[src/rtl/ztex_work_port_master.sv]
// ztex_work_port_master: byte-serial initiator that shifts out 352-bit work and fetches 96-bit results.
// Define WORK_PORT_POLL_EN to add an idle timer that starts result fetches automatically.
module ztex_work_port_master #(
    parameter int HOLD = 4
`ifdef WORK_PORT_POLL_EN
    , parameter int POLL_INTERVAL = 1000000
`endif
) (
    input  logic         clk,
    input  logic         reset_n,
    input  logic [351:0] work,
    input  logic         work_valid,
    output logic         work_ready,
    input  logic         fetch_req,
    output logic [95:0]  result,
    output logic         result_valid,
    output logic         busy,
    output logic [7:0]   port_read,
    output logic         port_rd_clk,
    output logic         port_wr_clk,
    output logic         port_wr_start,
    input  logic [7:0]   port_write
);
    localparam int HW = $clog2(HOLD + 1);

    typedef enum logic [1:0] {IDLE, SEND, LOAD, RECV} state_t;

    state_t         state;
    logic [HW-1:0]  hold;
    logic [5:0]     cnt;
    logic           phase;
    logic [343:0]   wbuf;
    logic [87:0]    rsh;
    logic           hold_done;
    logic           fetch_go;

    assign hold_done  = hold == HW'(HOLD - 1);
    assign work_ready = reset_n && state == IDLE;

`ifdef WORK_PORT_POLL_EN
    logic [31:0] idle_cnt;
    assign fetch_go = fetch_req || idle_cnt == 32'(POLL_INTERVAL);
    always_ff @(posedge clk or negedge reset_n)
        if (!reset_n) idle_cnt <= '0;
        else idle_cnt <= (state == IDLE && !work_valid && !fetch_go) ? idle_cnt + 32'd1 : '0;
`else
    assign fetch_go = fetch_req;
`endif

    always_ff @(posedge clk or negedge reset_n) begin
        if (!reset_n) begin
            state         <= IDLE;
            hold          <= '0;
            cnt           <= '0;
            phase         <= 1'b0;
            wbuf          <= '0;
            rsh           <= '0;
            result        <= '0;
            result_valid  <= 1'b0;
            busy          <= 1'b0;
            port_read     <= '0;
            port_rd_clk   <= 1'b0;
            port_wr_clk   <= 1'b0;
            port_wr_start <= 1'b0;
        end else begin
            result_valid <= 1'b0;
            case (state)
                IDLE: begin
                    hold  <= '0;
                    cnt   <= '0;
                    phase <= 1'b0;
                    if (work_valid) begin
                        wbuf      <= work[351:8];
                        port_read <= work[7:0];
                        busy      <= 1'b1;
                        state     <= SEND;
                    end else if (fetch_go) begin
                        port_wr_start <= 1'b1;
                        busy          <= 1'b1;
                        state         <= LOAD;
                    end
                end
                SEND: begin
                    hold <= hold_done ? '0 : hold + 1'b1;
                    // phase 0: byte settles then strobe; phase 1: byte held after strobe
                    if (hold_done) begin
                        phase <= !phase;
                        if (!phase) port_rd_clk <= !port_rd_clk;
                        else if (cnt == 6'd43) begin
                            busy  <= 1'b0;
                            state <= IDLE;
                        end else begin
                            cnt       <= cnt + 6'd1;
                            port_read <= wbuf[7:0];
                            wbuf      <= wbuf >> 8;
                        end
                    end
                end
                LOAD: begin
                    hold <= hold_done ? '0 : hold + 1'b1;
                    if (hold_done) begin
                        phase <= !phase;
                        if (!phase) port_wr_start <= 1'b0;
                        else begin
                            cnt   <= '0;
                            state <= RECV;
                        end
                    end
                end
                RECV: begin
                    hold <= hold_done ? '0 : hold + 1'b1;
                    if (hold == '0) begin
                        if (cnt == 6'd11) begin
                            result       <= {port_write, rsh};
                            result_valid <= 1'b1;
                            busy         <= 1'b0;
                            state        <= IDLE;
                        end else begin
                            rsh         <= {port_write, rsh[87:8]};
                            port_wr_clk <= !port_wr_clk;
                            cnt         <= cnt + 6'd1;
                        end
                    end
                end
                default: state <= IDLE;
            endcase
        end
    end
endmodule

[config.mk]
export PLATFORM = asap7
export DESIGN_NAME = ztex_work_port_master
export DESIGN_NICKNAME = d
export VERILOG_FILES = /design/src/rtl/ztex_work_port_master.sv
export SDC_FILE = /design/constraint.sdc
export NUM_CORES = 1
export LEC_CHECK = 0
export BUFFER_PORTS_ARGS = -buffer_cell BUFx4_ASAP7_75t_R
export CAP_MARGIN = 20
export CORE_ASPECT_RATIO = 0.8
export CORE_MARGIN = 3
export CORE_UTILIZATION = 58
export CORNER = TC
export CTS_CLUSTER_DIAMETER = 5
export DETAILED_ROUTE_END_ITERATION = 8
export PLACE_DENSITY = 0.89
export SETUP_SLACK_MARGIN = 15.0
export SYNTH_ARGS = -nofsm -noshare
export SYNTH_HDL_FRONTEND = slang
export SYNTH_SLANG_ARGS = --single-unit
[constraint.sdc]
# times in ps, capacitances in fF
create_clock -name clk -period 390 [get_ports clk]
set_input_delay 39 -clock clk [delete_from_list [all_inputs] [get_ports clk]]
set_output_delay 39 -clock clk [all_outputs]
set_load 2 [all_outputs]
==> flow_summary.ini, run 1 <==
[power_and_ir_drop]
p_sw_share_pct = 38.62
power.switching_w = 0.003161
p_per_area_nw_per_um2 = 15270
ir_worst_vdd_uv = 9781
p_int_w = 0.005023
combPwrFrac_pct = 35.9
pwr-share-seq_pct = 39.4
leakagePower_nw = 426.7
pwr-share-clk_pct = 24.7

[critical_path]
required_ps = 464
slowest_delay_ps = 96
r2r-end = wbuf[60]
worst_path_max_delay_cell = OA211x2
end_kind = flip-flop
worstSetupPathType = reg -> reg
rr_startpoint = cnt[2]
cp_data_arrival_time_ps = 499
reg2regPathDepth = 6
r2r_slack_ps = -35
path_cells = INVx1, OR5x1, OA22x2, BUFx16f, OA211x2, AOI21x1
start_kind = flip-flop
crit_fanout = 142

[cts]
root_buffer = BUFx8
clock_path_buffers = 3
clock_sinks = 553
cts_tree = built
cts_made_buffers = 58
path_clk_slew_ps = 14
clkLatencyLatePin_ps = 109
htree_levels = 2

[timing]
tns_ps = -901.8
rsz0062_at_grt = yes
timing_hold_violations_final = 1
worst_pin_slew_ps = 368.9
max_freq_mhz = 2355
maxSlewHeadroom_pct = -15.29
finalSetupViolations = 56
timing.hold.ws_ps = -2.599
period_needed_ps = 424.6
setup_slack_ps = -34.59
fin_skew_ps = 12.78
fin_crit_sh_pct = 108.9
final_max_slew_viol_count = 52

[placement]
gp_routability_congestion = 0.5990
dp_hpwl_mm = 7.147
pre_cts_slack_ps = 27.07
postPlaceCellArea_um2 = 457.4
portBuffers = 473

[global_route]
grt_first_pass_wirelength_mm = 17.59
grt_start_max_net_pins = 148
grt_use_total_pct = 13.54
grt_pass1_vias = 29720
gr-total-overflow = 0

[drt]
post_drt_wl_per_cell_um = 2.897
drc = 0
finalWirelength_mm = 12.34
dr_total_vias = 32940
ant_nets = 0
viasPerCell = 7.733
drt_first_pass_iters = 6
drtIter0Drc = 1334

[synth]
synth_cell_types = 30
synthCells = 2372
yosysTopAreaCell = DFFASRHQNx1
seq_area_frac_synth_pct = 54.08
ys_ff_latch = 553
ys_top_cells_by_area = DFFASRHQNx1, AOI21x1, OA211x2, NAND2x1, BUFx2
synth.avg_cell_area_um2 = 0.1634
synth_top_area_share_pct = 54.08
netlist_area_um2 = 387.6
synthFlopType = DFFASRHQNx1
ys_async_sr_fraction_pct = 100.0
ys_warn_count = 1

[floorplanning]
io_pins = 474
die_y_um = 29.12
core_region_area_um2 = 654.0
start_util_pct = 59.27
rows = 84
fp.dieW_um = 34.90
die_area_um2 = 1016

[layout]
post-route-util_pct = 81.95
drive_gt1_share_pct = 45.97
layout.cells.most_common = BUFx2
antenna_cells = 0
fillers = 2043
syn_to_final_growth_pct = 38.26
final_nets = 4362
final_cell_mix = BUFx2, DFFASRHQNx1, TIEHIx1
stdcell_area_um2 = 535.9

[run_status]
violations = hold timing, slew limit, setup timing
status = complete, but fails checks

[run]
max-cap-violations = 0

[min_path]
worstHoldPathType = in -> async
-- layout make-up --
type,count,area [µm²],area share (%)
multi-input combinational,1485,155.5,29.01
sequential,553,209.6,39.12
clock inverter,36,6.867,1.281
inverter,130,5.701,1.064
clock buffer,74,20.79,3.879
tap,211,6.153,1.148
tie,553,24.19,4.513
timing repair buffer,1217,107.1,19.99
-- routing by layer --
| metal | global-route usage (%) | vias to the layer above | wire length, µm |
|---|---|---|---|
| M7 | 0 | - | 0 |
| M5 | 6.140 | 17 | 978 |
| M2 | 26.44 | 17660 | 3195 |
| M1 | - | 10850 | - |
| M6 | 0 | 0 | 5 |
| M3 | 27.95 | 3726 | 6210 |
| M4 | 5.843 | 679 | 1949 |
-- Yosys cell counts, types with 3 or more instances --
master / number
AND2x2: 84
AND3x1: 6
AND4x1: 5
AND5x1: 3
AO21x1: 25
AO22x1: 4
AO32x1: 8
AOI21x1: 427
BUFx2: 178
BUFx6f: 22
DFFASRHQNx1: 553
INVx1: 130
NAND2x1: 436
NOR2x1: 21
OA211x2: 345
OA21x2: 92
OAI21x1: 5
OR3x1: 6
OR4x1: 3
XNOR2x2: 5
-- sequential cells by signal, indices dropped and copies added (netlist names) --
signal,count
busy,1
cnt,6
hold,3
phase,1
port_rd_clk,1
port_read,8
port_wr_clk,1
port_wr_start,1
result,96
result_valid,1
rsh,88
state,2
wbuf,344
-- metrics by stage --
step / instances / total power, W
4_1_cts: 4218 / 0.007929
5_1_grt: 4259 / 0.008351
3_5_place_dp: 3464 / 0.005817
2_1_floorplan: 2924 / 0.005423
6_report: 4259 / 0.008184
3_3_place_gp: 3464 / 0.005743
-- power groups by stage --
stage,registers (W),logic [W],clock network (W)
6_report,0.00322,0.00294,0.00202
5_1_grt,0.00324,0.00303,0.00207
4_1_cts,0.00318,0.00276,0.00199
3_5_place_dp,0.00321,0.00261,0
3_3_place_gp,0.00319,0.00255,0
2_1_floorplan,0.00310,0.00233,0
-- logic make-up (layout without fill, tap and decap cells) --
| family | after synthesis | after routing | share of synthesized area (%) |
|---|---|---|---|
| simple gates | 568 | 568 | 12.89 |
| xor+xnor | 5 | 5 | 0.2069 |
| other cells | 1 | 553 | 0.01128 |
| buf+inv | 333 | 1457 | 5.800 |
| compound gates | 912 | 912 | 27.01 |
| flops | 553 | 553 | 54.08 |
-- worst max path at each step --
stage	slack, ps	to	start
after floorplan	58	wbuf[100]	cnt[5]
after global placement	31	wbuf[47]	cnt[4]
after detailed placement	27	wbuf[40]	cnt[0]
after CTS	17	wbuf[60]	cnt[0]
after global routing	-26	wbuf[60]	cnt[0]
final	-35	wbuf[60]	cnt[2]
-- worst max-delay path, delay by kind of cell, from the launching register on --
family                 cells  cell delay (ps)
AOI/OAI and AO/OA          3              155
DFF                        1               65
and+or+nand+nor            1               62
buffers and inverters      2               48
-- what timing repair did --
action                                  4_1_cts  5_1_grt
endpoints found under the hold margin       917       33
setup buffers                                 0        6
resized for setup                             0       11
endpoints found under the setup margin        0      298
hold buffers                                644       33
(Power assumes the default switching activity.)
==> run 2: changes to the inputs <==
Settings changed: CORE_UTILIZATION 58 to 59, CTS_BUF_LIST set to BUFx8_ASAP7_75t_R, PLACE_DENSITY 0.89 to 0.9.
Clock period 390 ps to 470 ps, I/O delays scaled along.
==> run 2 against run 1 <==
Net effect: the flow finishes with violations (setup timing); total power is 27% lower; combinational power shrank 25%; worst hold slack gained 7.7 ps; count of clock-buffer cells in the layout is 8 higher; first-iteration DRC count down 25%; maximum frequency shrank 10%; via count down 16%; highest routed layer unchanged.
==> flow_summary.ini, run 2 (synthesis gave the netlist of run 1 again) <==
[layout]
drive_gt1_share_pct = 35.54
reg_top3 = wbuf: 344 flops, result: 96 flops, rsh: 88 flops
final_cell_mix = DFFASRHQNx1, TIEHIx1, BUFx4
max_flop_register = wbuf
final_cells = 3627
largest_reg_flops = 344
final_nets = 3729
syn_to_final_growth_pct = 23.09
antenna_cells = 0

[power_and_ir_drop]
combPwrFrac_pct = 36.8
pwr-share-seq_pct = 44.0
pwr-share-clk_pct = 19.2
ir_worst_vdd_uv = 6208
p_sw_share_pct = 38.14
power.switching_w = 0.002286
p_per_area_nw_per_um2 = 12560
p_int_w = 0.003708
leakagePower_nw = 363.0

[critical_path]
crit_start = state[0]
r2r-end = wbuf[333]
crit_family = buffers and inverters
reg2regPathDepth = 6
r2r_slack_ps = -4
worst_path_max_delay_cell = OA211x2
required_ps = 541
crit_fanout = 110
slowest_delay_ps = 79
critPathBufInv = 3
start_kind = flip-flop
cp_data_arrival_time_ps = 545
cp-endpoint = wbuf[333]
path_cells = INVx1, NAND2x2, BUFx10, BUFx24, OA211x2, AOI21x1
rr_startpoint = state[0]
crit_cells = 6
worstSetupPathType = reg -> reg
end_kind = flip-flop

[timing]
finalSetupViolations = 9
setup_slack_ps = -3.922
worst_pin_slew_ps = 248.2
fin_skew_ps = 6.724
final_max_slew_viol_count = 0
fin_crit_sh_pct = 100.8
rsz0062_at_grt = no
timing_hold_violations_final = 0
maxSlewHeadroom_pct = 22.43
max_freq_mhz = 2110
timing.hold.ws_ps = 5.118
period_needed_ps = 473.9

[global_route]
grt_use_total_pct = 11.31
grtUsagem4_pct = 5.587
grt_first_pass_wirelength_mm = 14.53
m2_usage_pct = 24.07
use_m3_pct = 20.00
grt_start_max_net_pins = 166
top_usage_layer = M2
grt_pass1_vias = 25110
gr-total-overflow = 0

[placement]
portBuffers = 473
dp_hpwl_mm = 7.022
gp_routability_congestion = 0.5998
dp_cells = 3442

[drt]
finalWirelength_mm = 9.716
drt_first_pass_iters = 6
viasPerCell = 7.598
post_drt_wl_per_cell_um = 2.679
drc = 0
dr_total_vias = 27560
drtIter0Drc = 1006
ant_nets = 0

[cts]
cts_made_buffers = 70
htree_levels = 3
root_buffer = BUFx8
clkLatencyLatePin_ps = 90
clock_sinks = 553
cts_tree = built
path_clk_slew_ps = 15
cts_setup_buffers = 0
ctsResizeCount = 0
clock_path_buffers = 3

[floorplanning]
rows = 84
die_y_um = 28.93
fp.dieW_um = 34.66
start_util_pct = 59.72
io_pins = 474
die_area_um2 = 1002
core_region_area_um2 = 649.1

[min_path]
worstHoldPathType = in -> reg

[run_status]
status = complete, but fails checks
violations = setup timing

[run]
max-cap-violations = 0
[run 2: cell count changes in the layout (fill, tap and decap cells not counted), moves of 3 or more]
| cell | delta |
|---|---|
| BUFx16f | -57 |
| BUFx2 | -618 |
| BUFx3 | -16 |
| INVx2 | +9 |
| BUFx8 | +70 |
| INVx3 | +3 |
| CKINVDCx5p33 | -9 |
| INVx5 | -4 |
| BUFx10 | -5 |
| INVx1 | +15 |
| BUFx6f | -12 |
[run 2: repair_timing]
action / CTS / global route
hold buffers: 59 / 2
endpoints found under the setup margin: 0 / 0
endpoints found under the hold margin: 51 / 2
[run 2: layer usage]
metal,vias to the layer above,wire length [µm]
M1,9588,-
M2,15140,2867
M3,2340,4294
M7,-,0
M4,478,1546
M6,0,8
M5,8,998
[run 2: power groups by stage]
stage                     sequential [W]  clock (W)  combinational (W)
after floorplan                  0.00257          0            0.00193
after global placement           0.00265          0            0.00210
after detailed placement         0.00266          0            0.00215
after CTS                        0.00263    0.00115            0.00217
after global routing             0.00267    0.00120            0.00231
final                            0.00264    0.00115            0.00221
[run 2: tightest hold or removal path, cell delays in order]
cell and delay [ps]:
BUFx4 22, NAND2x1 11, OA211x2 23, AOI21x1 8
[run 2: layout make-up]
cell class,count,area [µm²]
Clock buffer,82,14.35
Multi-Input combinational cell,1485,155.5
Tie cell,553,24.19
Tap cell,211,6.153
Inverter,130,5.686
Timing Repair Buffer,572,58.92
Sequential cell,553,209.6
Fill cell,2724,172.0
Clock inverter,41,2.741
[run 2: through the flow]
stage	cell area (µm²)	power, W	worst slack [ps]	util [%]	TNS (ps)
after floorplan	411.8	0.004500	138.2	-	0
after global placement	455.2	0.004747	67.63	70.12	0
after detailed placement	455.2	0.004808	68.99	70.12	0
after CTS	476.6	0.005960	61.10	73.42	0
after global routing	477.1	0.006181	24.28	73.51	0
final	477.1	0.005995	-3.922	73.51	-17.35
[run 2: worst min-delay path by stage]
stage,startpoint,end,slack (ps),depth (start not counted)
global placement,reset_n,wbuf[79],47,1
CTS,work[47],wbuf[39],0.02,4
global route,work[22],wbuf[14],0.2,4
finish,work[0],port_read[0],5,4
detailed placement,reset_n,wbuf[79],47,1
floorplan,reset_n,busy,26,0
